File: src/rtl/terrain_scheduler_if.sv
// Bus between game-state control and the terrain scheduler: frame sync, run/pause
// levels in, per-slot movement enables and spawn status out.
interface terrain_scheduler_if #(
   parameter int NUM_SLOTS = 4
);
   localparam int SW = $clog2(NUM_SLOTS);

   logic                 i_v_sync;
   logic                 i_enable;
   logic                 i_pause;
   logic [NUM_SLOTS-1:0] o_active;
   logic                 o_spawn;
   logic [SW-1:0]        o_spawn_slot;
   logic                 o_spawn_stall;
   logic [15:0]          o_frame_cnt;
   logic [1:0]           o_state;

   modport master (
      output i_v_sync, i_enable, i_pause,
      input  o_active, o_spawn, o_spawn_slot, o_spawn_stall, o_frame_cnt, o_state
   );

   modport slave (
      input  i_v_sync, i_enable, i_pause,
      output o_active, o_spawn, o_spawn_slot, o_spawn_stall, o_frame_cnt, o_state
   );
endinterface

File: src/rtl/terrain_scheduler.sv
// Frame-rate controller for a pool of terrain sprite slots: spawns a segment every
// SPAWN_INTERVAL frames into the lowest free slot and retires it after LIFETIME frames.
module terrain_scheduler #(
   parameter int NUM_SLOTS      = 4,
   parameter int SPAWN_INTERVAL = 90,
   parameter int LIFETIME       = 360
) (
   input  logic               i_clk,
   input  logic               i_rst_n,
   terrain_scheduler_if.slave bus
);
   localparam int SW = $clog2(NUM_SLOTS);
   localparam int CW = $clog2(SPAWN_INTERVAL);
   localparam logic [CW-1:0] SPAWN_LAST = CW'(SPAWN_INTERVAL - 1);
   localparam logic [15:0]   LIFE_INIT  = 16'(LIFETIME);

   localparam logic [1:0] IDLE  = 2'd0;
   localparam logic [1:0] RUN   = 2'd1;
   localparam logic [1:0] PAUSE = 2'd2;
   localparam logic [1:0] DRAIN = 2'd3;

   logic                 sync1_q, sync2_q, sync3_q, tick_q;
   logic [1:0]           state_q, state_d;
   logic [NUM_SLOTS-1:0] busy_q, busy_d, busyExp;
   logic [15:0]          life_q [NUM_SLOTS];
   logic [15:0]          life_d [NUM_SLOTS];
   logic [CW-1:0]        spawnCnt_q, spawnCnt_d;
   logic [15:0]          frameCnt_q, frameCnt_d;
   logic                 spawn_q, spawn_d;
   logic [SW-1:0]        spawnSlot_q, spawnSlot_d;
   logic                 stall_q, stall_d;
   logic                 runLike, frameStep, freeFound;
   logic [SW-1:0]        freeIdx;

   assign runLike   = (state_q == RUN) || (state_q == DRAIN);
   assign frameStep = tick_q && runLike;

   // The extra tick register puts the frame pulse 3 edges after the v_sync rise.
   always_ff @(posedge i_clk or negedge i_rst_n) begin
      if (!i_rst_n) begin
         sync1_q <= 1'b0;
         sync2_q <= 1'b0;
         sync3_q <= 1'b0;
         tick_q  <= 1'b0;
      end else begin
         sync1_q <= bus.i_v_sync;
         sync2_q <= sync1_q;
         sync3_q <= sync2_q;
         tick_q  <= sync2_q & ~sync3_q;
      end
   end

   always_comb begin
      busyExp = busy_q;
      if (frameStep) begin
         for (int k = 0; k < NUM_SLOTS; k++) begin
            if (busy_q[k] && (life_q[k] == 16'd1)) busyExp[k] = 1'b0;
         end
      end
   end

   // Slots retired on this tick are already counted as free here.
   always_comb begin
      freeFound = 1'b0;
      freeIdx   = '0;
      for (int k = NUM_SLOTS - 1; k >= 0; k--) begin
         if (!busyExp[k]) begin
            freeFound = 1'b1;
            freeIdx   = SW'(k);
         end
      end
   end

   always_comb begin
      state_d     = state_q;
      busy_d      = busy_q;
      life_d      = life_q;
      spawnCnt_d  = spawnCnt_q;
      frameCnt_d  = frameCnt_q;
      spawn_d     = 1'b0;
      spawnSlot_d = spawnSlot_q;
      stall_d     = stall_q;

      if (frameStep) begin
         busy_d     = busyExp;
         frameCnt_d = frameCnt_q + 16'd1;
         for (int k = 0; k < NUM_SLOTS; k++) begin
            if (busy_q[k]) begin
               life_d[k] = (life_q[k] == 16'd1) ? 16'd0 : life_q[k] - 16'd1;
            end
         end
         if (state_q == RUN) begin
            if (spawnCnt_q == SPAWN_LAST) begin
               if (freeFound) begin
                  busy_d[freeIdx] = 1'b1;
                  life_d[freeIdx] = LIFE_INIT;
                  spawn_d         = 1'b1;
                  spawnSlot_d     = freeIdx;
                  spawnCnt_d      = '0;
                  stall_d         = 1'b0;
               end else begin
                  stall_d = 1'b1;
               end
            end else begin
               spawnCnt_d = spawnCnt_q + CW'(1);
            end
         end else begin
            stall_d = 1'b0;
         end
      end

      case (state_q)
         IDLE: begin
            if (bus.i_enable) begin
               state_d    = RUN;
               spawnCnt_d = SPAWN_LAST;
            end
         end
         RUN: begin
            if (bus.i_pause)        state_d = PAUSE;
            else if (!bus.i_enable) state_d = DRAIN;
         end
         PAUSE: begin
            if (!bus.i_pause) state_d = bus.i_enable ? RUN : DRAIN;
         end
         default: begin
            if (bus.i_enable) begin
               state_d = RUN;
            end else if (busy_q == '0) begin
               state_d    = IDLE;
               frameCnt_d = '0;
            end
         end
      endcase

      if (state_d != state_q) stall_d = 1'b0;
   end

   always_ff @(posedge i_clk or negedge i_rst_n) begin
      if (!i_rst_n) begin
         state_q     <= IDLE;
         busy_q      <= '0;
         spawnCnt_q  <= '0;
         frameCnt_q  <= '0;
         spawn_q     <= 1'b0;
         spawnSlot_q <= '0;
         stall_q     <= 1'b0;
         for (int k = 0; k < NUM_SLOTS; k++) life_q[k] <= '0;
      end else begin
         state_q     <= state_d;
         busy_q      <= busy_d;
         life_q      <= life_d;
         spawnCnt_q  <= spawnCnt_d;
         frameCnt_q  <= frameCnt_d;
         spawn_q     <= spawn_d;
         spawnSlot_q <= spawnSlot_d;
         stall_q     <= stall_d;
      end
   end

   assign bus.o_active      = runLike ? busy_q : '0;
   assign bus.o_spawn       = spawn_q;
   assign bus.o_spawn_slot  = spawnSlot_q;
   assign bus.o_spawn_stall = stall_q;
   assign bus.o_frame_cnt   = frameCnt_q;
   assign bus.o_state       = state_q;
endmodule

File: src/flat_wrapper.sv
// flat-port wrapper written by rule: the top's interface ports become plain ports
module terrain_scheduler_flat 
#(
   parameter int NUM_SLOTS      = 4,
   parameter int SPAWN_INTERVAL = 90,
   parameter int LIFETIME       = 360
)
  (i_clk, i_rst_n, bus_i_v_sync, bus_i_enable, bus_i_pause, bus_o_active, bus_o_spawn, bus_o_spawn_slot, bus_o_spawn_stall, bus_o_frame_cnt, bus_o_state);
  terrain_scheduler_if #(.NUM_SLOTS(NUM_SLOTS)) bus_i ();
  input  logic i_clk;
  input  logic i_rst_n;
  input wire logic [$bits(bus_i.i_v_sync)-1:0] bus_i_v_sync;
  input wire logic [$bits(bus_i.i_enable)-1:0] bus_i_enable;
  input wire logic [$bits(bus_i.i_pause)-1:0] bus_i_pause;
  output wire logic [$bits(bus_i.o_active)-1:0] bus_o_active;
  output wire logic [$bits(bus_i.o_spawn)-1:0] bus_o_spawn;
  output wire logic [$bits(bus_i.o_spawn_slot)-1:0] bus_o_spawn_slot;
  output wire logic [$bits(bus_i.o_spawn_stall)-1:0] bus_o_spawn_stall;
  output wire logic [$bits(bus_i.o_frame_cnt)-1:0] bus_o_frame_cnt;
  output wire logic [$bits(bus_i.o_state)-1:0] bus_o_state;
  assign bus_i.i_v_sync = bus_i_v_sync;
  assign bus_i.i_enable = bus_i_enable;
  assign bus_i.i_pause = bus_i_pause;
  assign bus_o_active = bus_i.o_active;
  assign bus_o_spawn = bus_i.o_spawn;
  assign bus_o_spawn_slot = bus_i.o_spawn_slot;
  assign bus_o_spawn_stall = bus_i.o_spawn_stall;
  assign bus_o_frame_cnt = bus_i.o_frame_cnt;
  assign bus_o_state = bus_i.o_state;
  terrain_scheduler #(.NUM_SLOTS(NUM_SLOTS), .SPAWN_INTERVAL(SPAWN_INTERVAL), .LIFETIME(LIFETIME)) u_core (.i_clk(i_clk), .i_rst_n(i_rst_n), .bus(bus_i));
endmodule
File: config.mk
export PLATFORM = ihp-sg13g2
export DESIGN_NAME = terrain_scheduler_flat
export DESIGN_NICKNAME = d
export VERILOG_FILES = /design/src/rtl/terrain_scheduler_if.sv /design/src/rtl/terrain_scheduler.sv /design/src/flat_wrapper.sv
export SDC_FILE = /design/constraint.sdc
export NUM_CORES = 1
export LEC_CHECK = 0
export BUFFER_PORTS_ARGS = -buffer_cell sg13g2_buf_2
export CORE_UTILIZATION = 30
export CTS_CLUSTER_SIZE = 7
export DETAILED_ROUTE_END_ITERATION = 16
export PLACE_DENSITY = 0.53
export REMOVE_ABC_BUFFERS = 1
export SLEW_MARGIN = 20
export SYNTH_ARGS = -nofsm -noshare
export SYNTH_HDL_FRONTEND = slang
export SYNTH_SLANG_ARGS = --single-unit
File: constraint.sdc
create_clock -name i_clk -period 1.8 [get_ports i_clk]
set_clock_uncertainty 0.05 [all_clocks]
set_input_delay 0.36 -clock i_clk [delete_from_list [all_inputs] [get_ports i_clk]]
set_output_delay 0.36 -clock i_clk [all_outputs]
set_load 0.01 [all_outputs]
File: ihp-sg13g2_excerpts/config.mk
# Excerpt of ihp-sg13g2/config.mk
# A value set with ?= is a default, which the design's own settings replace.
export DONT_USE_CELLS += \
sg13g2_lgcp_1 \
sg13g2_sighold \
sg13g2_slgcp_1 \
sg13g2_dfrbp_2
export CORE_MARGIN ?= 17.5
export PLACE_DENSITY ?= 0.65
export MIN_ROUTING_LAYER    ?= Metal2
export MAX_ROUTING_LAYER    ?= Metal5
File: ihp-sg13g2_excerpts/tech.lef
# Excerpt of ihp-sg13g2/lef/sg13g2_tech.lef
LAYER Metal1
  TYPE ROUTING ;
  DIRECTION HORIZONTAL ;
  PITCH 0.42 ;
  WIDTH 0.16 ;
END Metal1
LAYER Metal2
  TYPE ROUTING ;
  DIRECTION VERTICAL ;
  PITCH 0.48 ;
  WIDTH 0.20 ;
END Metal2
LAYER Metal3
  TYPE ROUTING ;
  DIRECTION HORIZONTAL ;
  PITCH 0.42 ;
  WIDTH 0.20 ;
END Metal3
LAYER Metal4
  TYPE ROUTING ;
  DIRECTION VERTICAL ;
  PITCH 0.48 ;
  WIDTH 0.20 ;
END Metal4
LAYER Metal5
  TYPE ROUTING ;
  DIRECTION HORIZONTAL ;
  PITCH 0.42 ;
  WIDTH 0.20 ;
END Metal5
# Excerpt of ihp-sg13g2/lef/sg13g2_stdcell.lef
SITE CoreSite
  CLASS CORE ;
  SIZE 0.48 BY 3.78 ;
END CoreSite
File: ihp-sg13g2_excerpts/setRC.tcl
# Excerpt of ihp-sg13g2/setRC.tcl
# Resistance in kohm and capacitance in pF, per um of wire. Final timing uses extracted values instead.
set_layer_rc -layer Metal2 -resistance 2.53519E-03 -capacitance 1.69121E-04
set_layer_rc -layer Metal3 -resistance 1.54329E-03 -capacitance 1.82832E-04
set_layer_rc -layer Metal4 -resistance 6.31424E-04 -capacitance 1.66454E-04
set_layer_rc -layer Metal5 -resistance 6.84051E-04 -capacitance 8.57431E-05
set_wire_rc -signal -resistance 2.07259E-03 -capacitance 1.73072E-04
set_wire_rc -clock -resistance 2.48603E-03 -capacitance 1.44812E-04
File: ihp-sg13g2_excerpts/cells.lib
/* An excerpt, not the whole library; the values are those that the flow read. It holds, for a
   selection of cell families, the type with the most instances after synthesis. It also covers part
   of the worst setup path after layout. Some of that path's arcs have their delay table, with only
   the index points near the path's slews and loads. Where several tables fit an arc's edges, the
   slowest sets its delay; tables that set no delay on this path are left out. Further tables are
   examples, with their first few index points only. Other cells, attributes and tables are omitted.
   */
/* ihp-sg13g2/lib/sg13g2_stdcell_typ_1p20V_25C.lib */
library (sg13g2_stdcell_typ_1p20V_25C) {
  delay_model : table_lookup;
  capacitive_load_unit (1,pf);
  leakage_power_unit : "1pW";
  time_unit : "1ns";
  voltage_unit : "1V";
  input_threshold_pct_fall : 50;
  input_threshold_pct_rise : 50;
  nom_temperature : 25;
  nom_voltage : 1.2;
  output_threshold_pct_fall : 50;
  output_threshold_pct_rise : 50;
  slew_lower_threshold_pct_fall : 20;
  slew_lower_threshold_pct_rise : 20;
  slew_upper_threshold_pct_fall : 80;
  slew_upper_threshold_pct_rise : 80;
  operating_conditions (sg13g2_stdcell_typ_1p20V_25C) {
    process : 1;
    temperature : 25;
    voltage : 1.2;
  }
  power_lut_template (POWER_7x7ds1) {
    variable_1 : input_transition_time;
    variable_2 : total_output_net_capacitance;
  }
  lu_table_template (TIMING_DELAY_7x7ds1) {
    variable_1 : input_net_transition;
    variable_2 : total_output_net_capacitance;
  }
  power_lut_template (passive_POWER_7x1ds1) {
    variable_1 : input_transition_time;
  }
  cell (sg13g2_a21oi_1) {
    area : 9.072;
    pin (Y) {
      direction : "output";
      function : "!((A1*A2)+B1)";
      timing () {
        related_pin : "B1";
        timing_sense : negative_unate;
        timing_type : combinational;
        when : "(A1 * !A2)";
        cell_rise (TIMING_DELAY_7x7ds1) {
          index_1 ("0.0186, 0.0966");
          index_2 ("0.001, 0.0234");
          values ( \
            "0.0442518, 0.177882", \
            "0.0714742, 0.213119" \
          );
        }
      }
    }
    pin (A1) {
      direction : "input";
      capacitance : 0.00301392;
    }
    pin (A2) {
      direction : "input";
      capacitance : 0.00304949;
    }
    pin (B1) {
      direction : "input";
      capacitance : 0.00287829;
    }
  }
  cell (sg13g2_and3_1) {
    area : 12.7008;
    pin (X) {
      direction : "output";
      function : "(A*B*C)";
      timing () {
        related_pin : "C";
        timing_sense : positive_unate;
        timing_type : combinational;
        cell_fall (TIMING_DELAY_7x7ds1) {
          index_1 ("0.0186, 0.0966");
          index_2 ("0.001, 0.0234, 0.039, 0.0648");
          values ( \
            "0.0691248, 0.127808, 0.163167, 0.220994", \
            "0.107598, 0.167, 0.202496, 0.260353" \
          );
        }
      }
    }
    pin (A) {
      direction : "input";
      capacitance : 0.00253572;
    }
    pin (B) {
      direction : "input";
      capacitance : 0.00251441;
    }
    pin (C) {
      direction : "input";
      capacitance : 0.00252248;
    }
  }
  cell (sg13g2_dfrbpq_1) {
    area : 48.9888;
    cell_leakage_power : 510.516;
    pin (Q) {
      direction : "output";
      function : "IQ";
      timing () {
        related_pin : "CLK";
        timing_sense : non_unate;
        timing_type : rising_edge;
        cell_fall (TIMING_DELAY_7x7ds1) {
          index_1 ("0.0186, 0.0966, 0.174");
          index_2 ("0.001, 0.0234, 0.039");
          values ( \
            "0.154285, 0.209118, 0.243731", \
            "0.191894, 0.246853, 0.281603", \
            "0.217177, 0.272107, 0.306819" \
          );
        }
      }
    }
    pin (CLK) {
      direction : "input";
      capacitance : 0.00276968;
      internal_power () {
        rise_power (passive_POWER_7x1ds1) {
          index_1 ("0.0186, 0.0966");
          values ( \
            "0.0110468, 0.0106605" \
          );
        }
      }
    }
    pin (D) {
      direction : "input";
      capacitance : 0.00141962;
    }
    pin (RESET_B) {
      direction : "input";
      capacitance : 0.00508666;
    }
    ff (IQ,IQN) {
      clear : "RESET_B'";
      clocked_on : "CLK";
      next_state : "D";
    }
  }
  cell (sg13g2_inv_1) {
    area : 5.4432;
    pin (Y) {
      direction : "output";
      function : "!(A)";
      timing () {
        related_pin : "A";
        timing_sense : negative_unate;
        timing_type : combinational;
        cell_fall (TIMING_DELAY_7x7ds1) {
          index_1 ("0.0186, 0.0966, 0.174");
          index_2 ("0.001, 0.0234, 0.039");
          values ( \
            "0.0198838, 0.0721482, 0.106608", \
            "0.0396842, 0.11785, 0.155482", \
            "0.0504068, 0.151895, 0.196172" \
          );
        }
      }
    }
    pin (A) {
      direction : "input";
      capacitance : 0.00286745;
    }
  }
  cell (sg13g2_nand2_1) {
    area : 7.2576;
    cell_leakage_power : 81.2456;
    pin (Y) {
      direction : "output";
      function : "!(A*B)";
    }
    pin (A) {
      direction : "input";
      capacitance : 0.00288593;
    }
    pin (B) {
      direction : "input";
      capacitance : 0.00297812;
    }
  }
  cell (sg13g2_nand4_1) {
    area : 10.8864;
    pin (Y) {
      direction : "output";
      function : "!(A*B*C*D)";
      timing () {
        related_pin : "D";
        timing_sense : negative_unate;
        timing_type : combinational;
        cell_fall (TIMING_DELAY_7x7ds1) {
          index_1 ("0.0186, 0.0966, 0.174");
          index_2 ("0.001, 0.0234");
          values ( \
            "0.0829563, 0.26089", \
            "0.108794, 0.289985", \
            "0.1265, 0.313436" \
          );
        }
      }
    }
    pin (A) {
      direction : "input";
      capacitance : 0.00287103;
    }
    pin (B) {
      direction : "input";
      capacitance : 0.00301034;
    }
    pin (C) {
      direction : "input";
      capacitance : 0.00302907;
    }
    pin (D) {
      direction : "input";
      capacitance : 0.00299934;
    }
  }
  cell (sg13g2_nor2_1) {
    area : 7.2576;
    cell_leakage_power : 82.9235;
    pin (Y) {
      direction : "output";
      function : "!(A+B)";
      internal_power () {
        related_pin : "B";
        rise_power (POWER_7x7ds1) {
          index_1 ("0.0186, 0.0966");
          index_2 ("0.001, 0.0234");
          values ( \
            "0.00214703, 0.00254861", \
            "0.00206685, 0.00230515" \
          );
        }
      }
    }
    pin (A) {
      direction : "input";
      capacitance : 0.00304068;
    }
    pin (B) {
      direction : "input";
      capacitance : 0.00291906;
    }
  }
  cell (sg13g2_o21ai_1) {
    area : 9.072;
    pin (Y) {
      direction : "output";
      function : "!((A1+A2)*B1)";
      timing () {
        related_pin : "A1";
        timing_sense : negative_unate;
        timing_type : combinational;
        cell_rise (TIMING_DELAY_7x7ds1) {
          index_1 ("0.174, 0.3294, 0.6408");
          index_2 ("0.001, 0.0234");
          values ( \
            "0.113884, 0.283765", \
            "0.14018, 0.334521", \
            "0.177062, 0.419033" \
          );
        }
      }
    }
    pin (A1) {
      direction : "input";
      capacitance : 0.00337155;
    }
    pin (A2) {
      direction : "input";
      capacitance : 0.0033406;
    }
    pin (B1) {
      direction : "input";
      capacitance : 0.00320963;
    }
  }
  cell (sg13g2_xnor2_1) {
    area : 14.5152;
    cell_leakage_power : 194.767;
    pin (Y) {
      direction : "output";
      function : "!(A^B)";
    }
    pin (A) {
      direction : "input";
      capacitance : 0.00562179;
    }
    pin (B) {
      direction : "input";
      capacitance : 0.00508831;
    }
  }
}
* Word level (Yosys, flattened, before mapping)
Cells that the tools add are included.
Widths: inputs -> output; s select.
** Cells by class
- Multiplexer cells :: 63
- Magnitude comparators :: 4
- Add/sub/neg operators :: 6
- Equality and inequality tests :: 10
- Reduce and logical (&&, ||, !) cells :: 14
- Bitwise gates (word level) :: 7
** Operator list (count)
- $mux 16 :: 17
- $mux 64 :: 3
- $eq 16x1->1 const B :: 4
- $sub 16x1->16 const B :: 4
- $and 48x48->48 :: 1
- $not 48->48 :: 1
- $mux 7 :: 6
- $demux 16 s2 :: 1
- $mux 2 :: 11
- $mux 4 :: 5
- $mux 1 :: 18
- $add 16x1->16 const B :: 1
- $or 16x16->16 :: 1
- $add 7x1->7 const B :: 1
- $eq 7x7->1 const B :: 1
- $logic_and 1x1->1 :: 7
- $pmux 2 s3 :: 1
- $eq 2x2->1 const B :: 2
- $logic_not 4->1 :: 1
- $or 4x4->4 :: 1
- $reduce_and 4->1 :: 1
- $ge 3x3->1 const B :: 1
- $lt 2x3->1 const B :: 1
- $lt 3x1->1 const B :: 1
- other kinds (13) :: 13
** Storage, ports and cells
- Bits in registers :: 101
- Word-level logic and storage cells :: 119
- Output and inout port bits :: 26
- Input port bits :: 5

* Logic depth before layout (Yosys ltp)
- Depth after elaboration :: 18
- Gate-level depth with buffers :: 11
- Mapped depth without buffers :: 6

* Worst setup path before layout
Ideal clock, no wire load.
- Kind :: register to register
- From :: register u_core.tick_q
- To :: register u_core.frameCnt_q[14], in the netlist u_core.bus.o_frame_cnt[14]
- Required time :: 1.630 ns
- Data arrival time :: 1.213 ns
- Cell stages (with the launch flop) :: 9
- Setup slack :: 0.417 ns
- Period minus slack after synthesis :: 1.383 ns
- Library setup time :: 0.120 ns
- Path buffers :: 2
- Cells stage by stage :: dfrbpq_1 > buf_8 > and4_1 > buf_8 > nand4_1 > nor3_2 > nand4_1 > xor2_1 > nor2_2
** On the way
- Longest elaborated chain between the ends :: 5
** RTL lines
- from (decl) :: RTL line terrain_scheduler.sv:22 : logic sync1_q, sync2_q, sync3_q, tick_q;
- from (signal assigned) :: RTL line terrain_scheduler.sv:49 : tick_q <= sync2_q & ~sync3_q;
- $logic_and 1x1->1 (*) :: RTL line terrain_scheduler.sv:36 : assign frameStep = tick_q && runLike;
- $mux 16 (*) :: RTL line terrain_scheduler.sv:84 : if (frameStep) begin
- $mux 16 :: RTL line terrain_scheduler.sv:129 : end else if (busy_q == '0) begin
- $mux 16 :: RTL line terrain_scheduler.sv:127 : if (bus.i_enable) begin
- $mux 16 (*) :: RTL line terrain_scheduler.sv:112 : case (state_q)
- via u_core.frameCnt_d[14] :: RTL line terrain_scheduler.sv:28 : logic [15:0] frameCnt_q, frameCnt_d;
- to (signal assigned) :: RTL line terrain_scheduler.sv:154 : frameCnt_q <= frameCnt_d;
- to (decl) :: RTL line terrain_scheduler.sv:28
The timed path passes the listed nets; every way through them passes the cells marked *.
A chain may end at the register's enable or synchronous reset.

* Worst setup path after layout
- From :: register u_core.life_q[51] in the netlist's numbering
- To :: register u_core.life_q[46] in the netlist's numbering
** On the way
- Longest elaborated chain between the ends :: 15
- Elaborated cells between the ends (all ways) :: 17
- Those cells by class :: order compare: 2; eq/ne: 1; mux: 9; bitwise: 3; reduce/logical: 2
** RTL lines
- from (decl) :: RTL line terrain_scheduler.sv:25 : logic [15:0] life_q [NUM_SLOTS];
- from (signal assigned) :: RTL line terrain_scheduler.sv:152 : life_q <= life_d;
- $eq 16x1->1 (*) :: RTL line terrain_scheduler.sv:57 : if (busy_q[k] && (life_q[k] == 16'd1)) busyExp[k] = 1'b0;
- $logic_and 1x1->1 (*) :: RTL line terrain_scheduler.sv:57
- $mux 1 (*) :: RTL line terrain_scheduler.sv:57
- $mux 4 (*) :: RTL line terrain_scheduler.sv:55 : if (frameStep) begin
- $mux 2 :: RTL line terrain_scheduler.sv:67 : if (!busyExp[k]) begin
- $not 2->3 (not written as such) :: RTL line terrain_scheduler.sv:96 : life_d[freeIdx] = LIFE_INIT;
- $ge 3x3->1 (not written as such) or $lt 3x1->1 (tied branches) :: RTL line terrain_scheduler.sv:96
- $logic_and 1x1->1 (not written as such) :: RTL line terrain_scheduler.sv:96
- $mux 16 (not written as such) :: RTL line terrain_scheduler.sv:96
- $demux 16 s2 :: RTL line terrain_scheduler.sv:96
- $not 48->48 (no source line)
- $and 48x48->48 (no source line)
- $mux 64 (*) :: RTL line terrain_scheduler.sv:94 : if (freeFound) begin
- $mux 64 (*) :: RTL line terrain_scheduler.sv:93 : if (spawnCnt_q == SPAWN_LAST) begin
- $mux 64 (*) :: RTL line terrain_scheduler.sv:92 : if (state_q == RUN) begin
Every way passes the cells marked *; elsewhere a longest branch is shown, timed or not.

* Cells and area after synthesis, for the excerpt's cell types
** Cells by type
- dfrbpq_1 :: count 101, area of all instances 4947.9 sq um
- nor2_1 :: count 76, area of all instances 551.6 sq um
- nand2_1 :: count 43, area of all instances 312.1 sq um
- xnor2_1 :: count 28, area of all instances 406.4 sq um
- o21ai_1 :: count 27, area of all instances 244.9 sq um
- a21oi_1 :: count 16, area of all instances 145.2 sq um
- inv_1 :: count 15, area of all instances 81.6 sq um
- nand4_1 :: count 13, area of all instances 141.5 sq um
- and3_1 :: count 5, area of all instances 63.5 sq um
- types not in the excerpt (23) :: count 193, area of all instances 2166.2 sq um
- all cells :: count 517, area of all instances 9060.9 sq um

* Slew, load and delay along the final worst setup path
With extracted wires. A load is pins plus wire; the timer also models wire resistance, so a delay can differ from the table's value at that load.
** Launch
- Kind :: register to register
- Clock arrival at the launching flip-flop :: 0.3001 ns
** Arc by arc
- dfrbpq_1 :: timing arc CLK to Q, edges rise to fall, input wire delay 0.0000 ns, input transition 0.0291 ns, load 0.0179 pF, cell delay 0.2006 ns
- nor3_1 :: timing arc A to Y, edges fall to rise, input wire delay 0.0001 ns, input transition 0.0628 ns, load 0.0092 pF, cell delay 0.1642 ns
- nand4_1 :: timing arc D to Y, edges rise to fall, input wire delay 0.0001 ns, input transition 0.1496 ns, load 0.0204 pF, cell delay 0.2816 ns
- o21ai_1 :: timing arc A1 to Y, edges fall to rise, input wire delay 0.0002 ns, input transition 0.2563 ns, load 0.0033 pF, cell delay 0.1463 ns
- buf_1 :: timing arc A to X, edges rise to rise, input wire delay 0.0000 ns, input transition 0.0934 ns, load 0.0332 pF, cell delay 0.1750 ns
- inv_1 :: timing arc A to Y, edges rise to fall, input wire delay 0.0006 ns, input transition 0.1413 ns, load 0.0082 pF, cell delay 0.0755 ns
- and3_1 :: timing arc C to X, edges fall to fall, input wire delay 0.0000 ns, input transition 0.0525 ns, load 0.0243 pF, cell delay 0.1467 ns
- buf_1 :: timing arc A to X, edges fall to fall, input wire delay 0.0002 ns, input transition 0.0830 ns, load 0.0264 pF, cell delay 0.1426 ns
- a21oi_1 :: timing arc B1 to Y, edges fall to rise, input wire delay 0.0002 ns, input transition 0.0878 ns, load 0.0046 pF, cell delay 0.0907 ns
** End of the path
- Data arrival time :: 1.7248 ns
- Required time :: 1.9125 ns
- Setup slack :: 0.1877 ns

==> results.py <==
metrics = {
    "run_status": {
        "outcome": "finished, violations left",
        "violations": "max-fanout violations",
    },
    "job": {
        "drv_cap": 0,
    },
    "yosys": {
        "yosys-top-cells-area": "dfrbpq_1, nor2_1, xnor2_1",
        "synth_warnings": 1,
        "synth_area_um2": 9060,
        "avgSynthCellArea_um2": 17.5,
        "synth_top_area_frac": 0.546,
        "synth_top_cell_by_area": "dfrbpq_1",
        "ys_seq_area_frac": 0.546,
        "ys_seq_elements": 101,
        "synthCells": 517,
        "ys_types": 32,
        "synth_ff_type": "dfrbpq_1",
    },
    "pwr": {
        "switchingPower_w": 0.00173,
        "swShare": 0.231,
        "peakVddDrop_mv": 5.67,
        "p_int_w": 0.00575,
        "clkPwrFrac": 0.270,
        "pwr-share-seq": 0.558,
        "p_per_area_nw_per_um2": 732,
        "leakage_nw": 1260,
        "p_comb_frac": 0.171,
    },
    "layout": {
        "n_fill_cell": 1883,
        "final_util": 0.347,
        "drive_above_1_share": 0.106,
        "final_cell_mix": "dfrbpq_1, nor2_1, nand2_1",
        "fin_cells": 597,
        "fin_area_um2": 10200,
        "nNetsFinal": 593,
        "areaGrowthSynthToFinish_pct": 12.8,
        "diodes": 0,
        "final_common_cell": "dfrbpq_1",
    },
    "clock_tree": {
        "clock-root-buffer": "buf_8",
        "clk_path_buf_depth": 2,
        "ctsHoldBuffers": 0,
        "cts.sinks": 101,
        "h-tree-depth": 4,
        "clk_pin_slew_ns": 0.03,
        "clk_latency_ns": 0.30,
        "cts_tree": "built",
        "cts_buffers": 17,
    },
    "setup_path": {
        "worst_ep_arrival_time_ns": 1.72,
        "r2r_slack_ns": 0.19,
        "crit_type": "reg -> reg",
        "worst_path_most_repeated_cell": "buf_1",
        "crit_family": "simple AND/OR/NAND/NOR gates",
        "crit_fanout": 7,
        "critPathRequiredTime_ns": 1.91,
        "timing.rr.end": "u_core.life_q[46]",
        "critPathCaptureType": "flip-flop",
        "cp_num_buf_inv": 3,
        "reg2reg_from": "u_core.life_q[51]",
        "cp_slowest_cell": "nand4_1",
        "max_stage_delay_ns": 0.28,
        "crit_path_start": "u_core.life_q[51]",
        "cp.depth": 8,
        "crit_end": "u_core.life_q[46]",
        "path_cells": "nor3_1 > nand4_1 > o21ai_1 > buf_1 > inv_1 > and3_1 > buf_1 > a21oi_1",
        "start_kind": "flip-flop",
        "r2r_cells": 8,
    },
    "detailed_routing": {
        "drt_pre_antenna_iters": 4,
        "routed_wl_mm": 15.2,
        "drcViolationCount": 0,
        "first_iter_violations": 189,
        "vias": 3718,
        "wire_per_inst_um": 25.5,
        "routed_via_density": 6.23,
        "ant_nets": 0,
    },
    "sta": {
        "max_freq_mhz": 620,
        "rsz0062_at_grt": "false",
        "finalHoldViolCount": 0,
        "worst_pin_slew_ns": 0.325,
        "finalSetupViolCount": 0,
        "whs_ns": 0.101,
        "max-slew-margin-rel": 0.870,
        "min_period_over_period": 0.896,
        "final_max_slew_viol_count": 0,
        "drv_fanout": 1,
        "tns_ns": 0,
        "fin_crit_ns": 1.61,
    },
    "global_route": {
        "grt_max_degree": 17,
        "antenna_found_initial": 0,
        "grt_use_total": 0.0500,
        "grt_pass1_vias": 4003,
        "grt_pass1_wl_mm": 25.3,
        "overflow": 0,
    },
    "die": {
        "num_rows": 45,
        "dieArea_um2": 43600,
        "io_pins": 31,
        "chipWidth_um": 209,
        "fp.dieH_um": 209,
        "start_util": 0.307,
        "tap_cells": 0,
        "core_area_um2": 29500,
    },
    "placement": {
        "dpl-instance-area_um2": 9400,
        "place_congestion": 0.458,
        "dp_cells": 567,
        "port_buffers": 30,
        "dp_hpwl_mm": 11.5,
    },
    "min_path": {
        "min_path_type": "in -> reg",
    },
}
==> cell families after synthesis <==
kind of cell	share of synthesized area
AND/OR/NAND/NOR	0.273
flip-flops	0.546
XOR/XNOR	0.0865
AO/OA/AOI/OAI	0.0532
buffers and inverters	0.0350
multiplexers	0.00601
==> metrics by stage <==
step | setup slack, ns | total power (W)
after floorplan | 0.285 | 0.00497
after global placement | 0.242 | 0.00546
after detailed placement | 0.188 | 0.00548
after CTS | 0.148 | 0.00753
after global routing | 0.0106 | 0.00783
final | 0.188 | 0.00748
==> repair_timing <==
action,CTS,global route
setup buffers,0,2
resized for setup,0,0
endpoints found under the hold margin,0,0
endpoints found under the setup margin,0,3
==> sequential cells by signal, summed over array words and instances, names as in the netlist <==
signal	cells
u_core.sync3_q	1
u_core.bus.o_spawn_stall	1
u_core.bus.o_state	2
u_core.bus.o_spawn_slot	2
u_core.sync2_q	1
u_core.tick_q	1
u_core.spawnCnt_q	7
u_core.bus.o_frame_cnt	16
u_core.busy_q	4
u_core.sync1_q	1
u_core.life_q	64
u_core.bus.o_spawn	1
==> worst min path at each step <==
stage,startpoint,slack (ns),cells past startpoint,end
4_1_cts,bus_i_v_sync,0.08,1,u_core.sync1_q
3_3_place_gp,u_core.sync1_q,0.14,0,u_core.sync2_q
3_5_place_dp,u_core.sync1_q,0.14,0,u_core.sync2_q
5_1_grt,bus_i_v_sync,0.07,1,u_core.sync1_q
2_1_floorplan,u_core.sync1_q,0.13,0,u_core.sync2_q
6_report,bus_i_v_sync,0.10,1,u_core.sync1_q
==> cells in the mapped netlist (4+ instances only) <==
cell type	number
dfrbpq_1	101
a22oi_1	5
nor2_1	76
nand2b_1	10
nor3_1	26
o21ai_1	27
xor2_1	26
nand4_1	13
nor2b_1	15
nand3_1	21
nor2_2	5
xnor2_1	28
inv_1	15
or3_1	6
a21oi_1	16
or2_1	10
and2_1	12
buf_1	8
nor4_2	4
and3_1	5
nand2_1	43
buf_2	7
nor4_1	10
nand3b_1	6
==> metal layers <==
layer   share of wire  vias up  wire length, µm  GRT usage
Metal2           0.53     1698             8080      0.123
Metal3           0.46       39             6930     0.0805
Metal5              0        -                0          0
Metal1              -     1981                -          -
Metal4          0.012        0              189    0.00133
==> area by class of cell <==
type | count | area (µm²) | share of cell area
timing repair buffer | 73 | 588 | 0.0575
multi-input combinational | 380 | 3800 | 0.371
clock buffer | 17 | 749 | 0.0733
inverter | 15 | 81.6 | 0.00799
sequential | 101 | 4950 | 0.484
clock inverter | 11 | 59.9 | 0.00586
==> power by group through the flow <==
stage | clock [W] | sequential [W] | combinational, W
6_report | 0.00202 | 0.00418 | 0.00128
3_3_place_gp | 0 | 0.00418 | 0.00128
4_1_cts | 0.00206 | 0.00418 | 0.00129
2_1_floorplan | 0 | 0.00416 | 0.000813
3_5_place_dp | 0 | 0.00421 | 0.00128
5_1_grt | 0.00215 | 0.00423 | 0.00145
(Power assumes the default switching activity.)
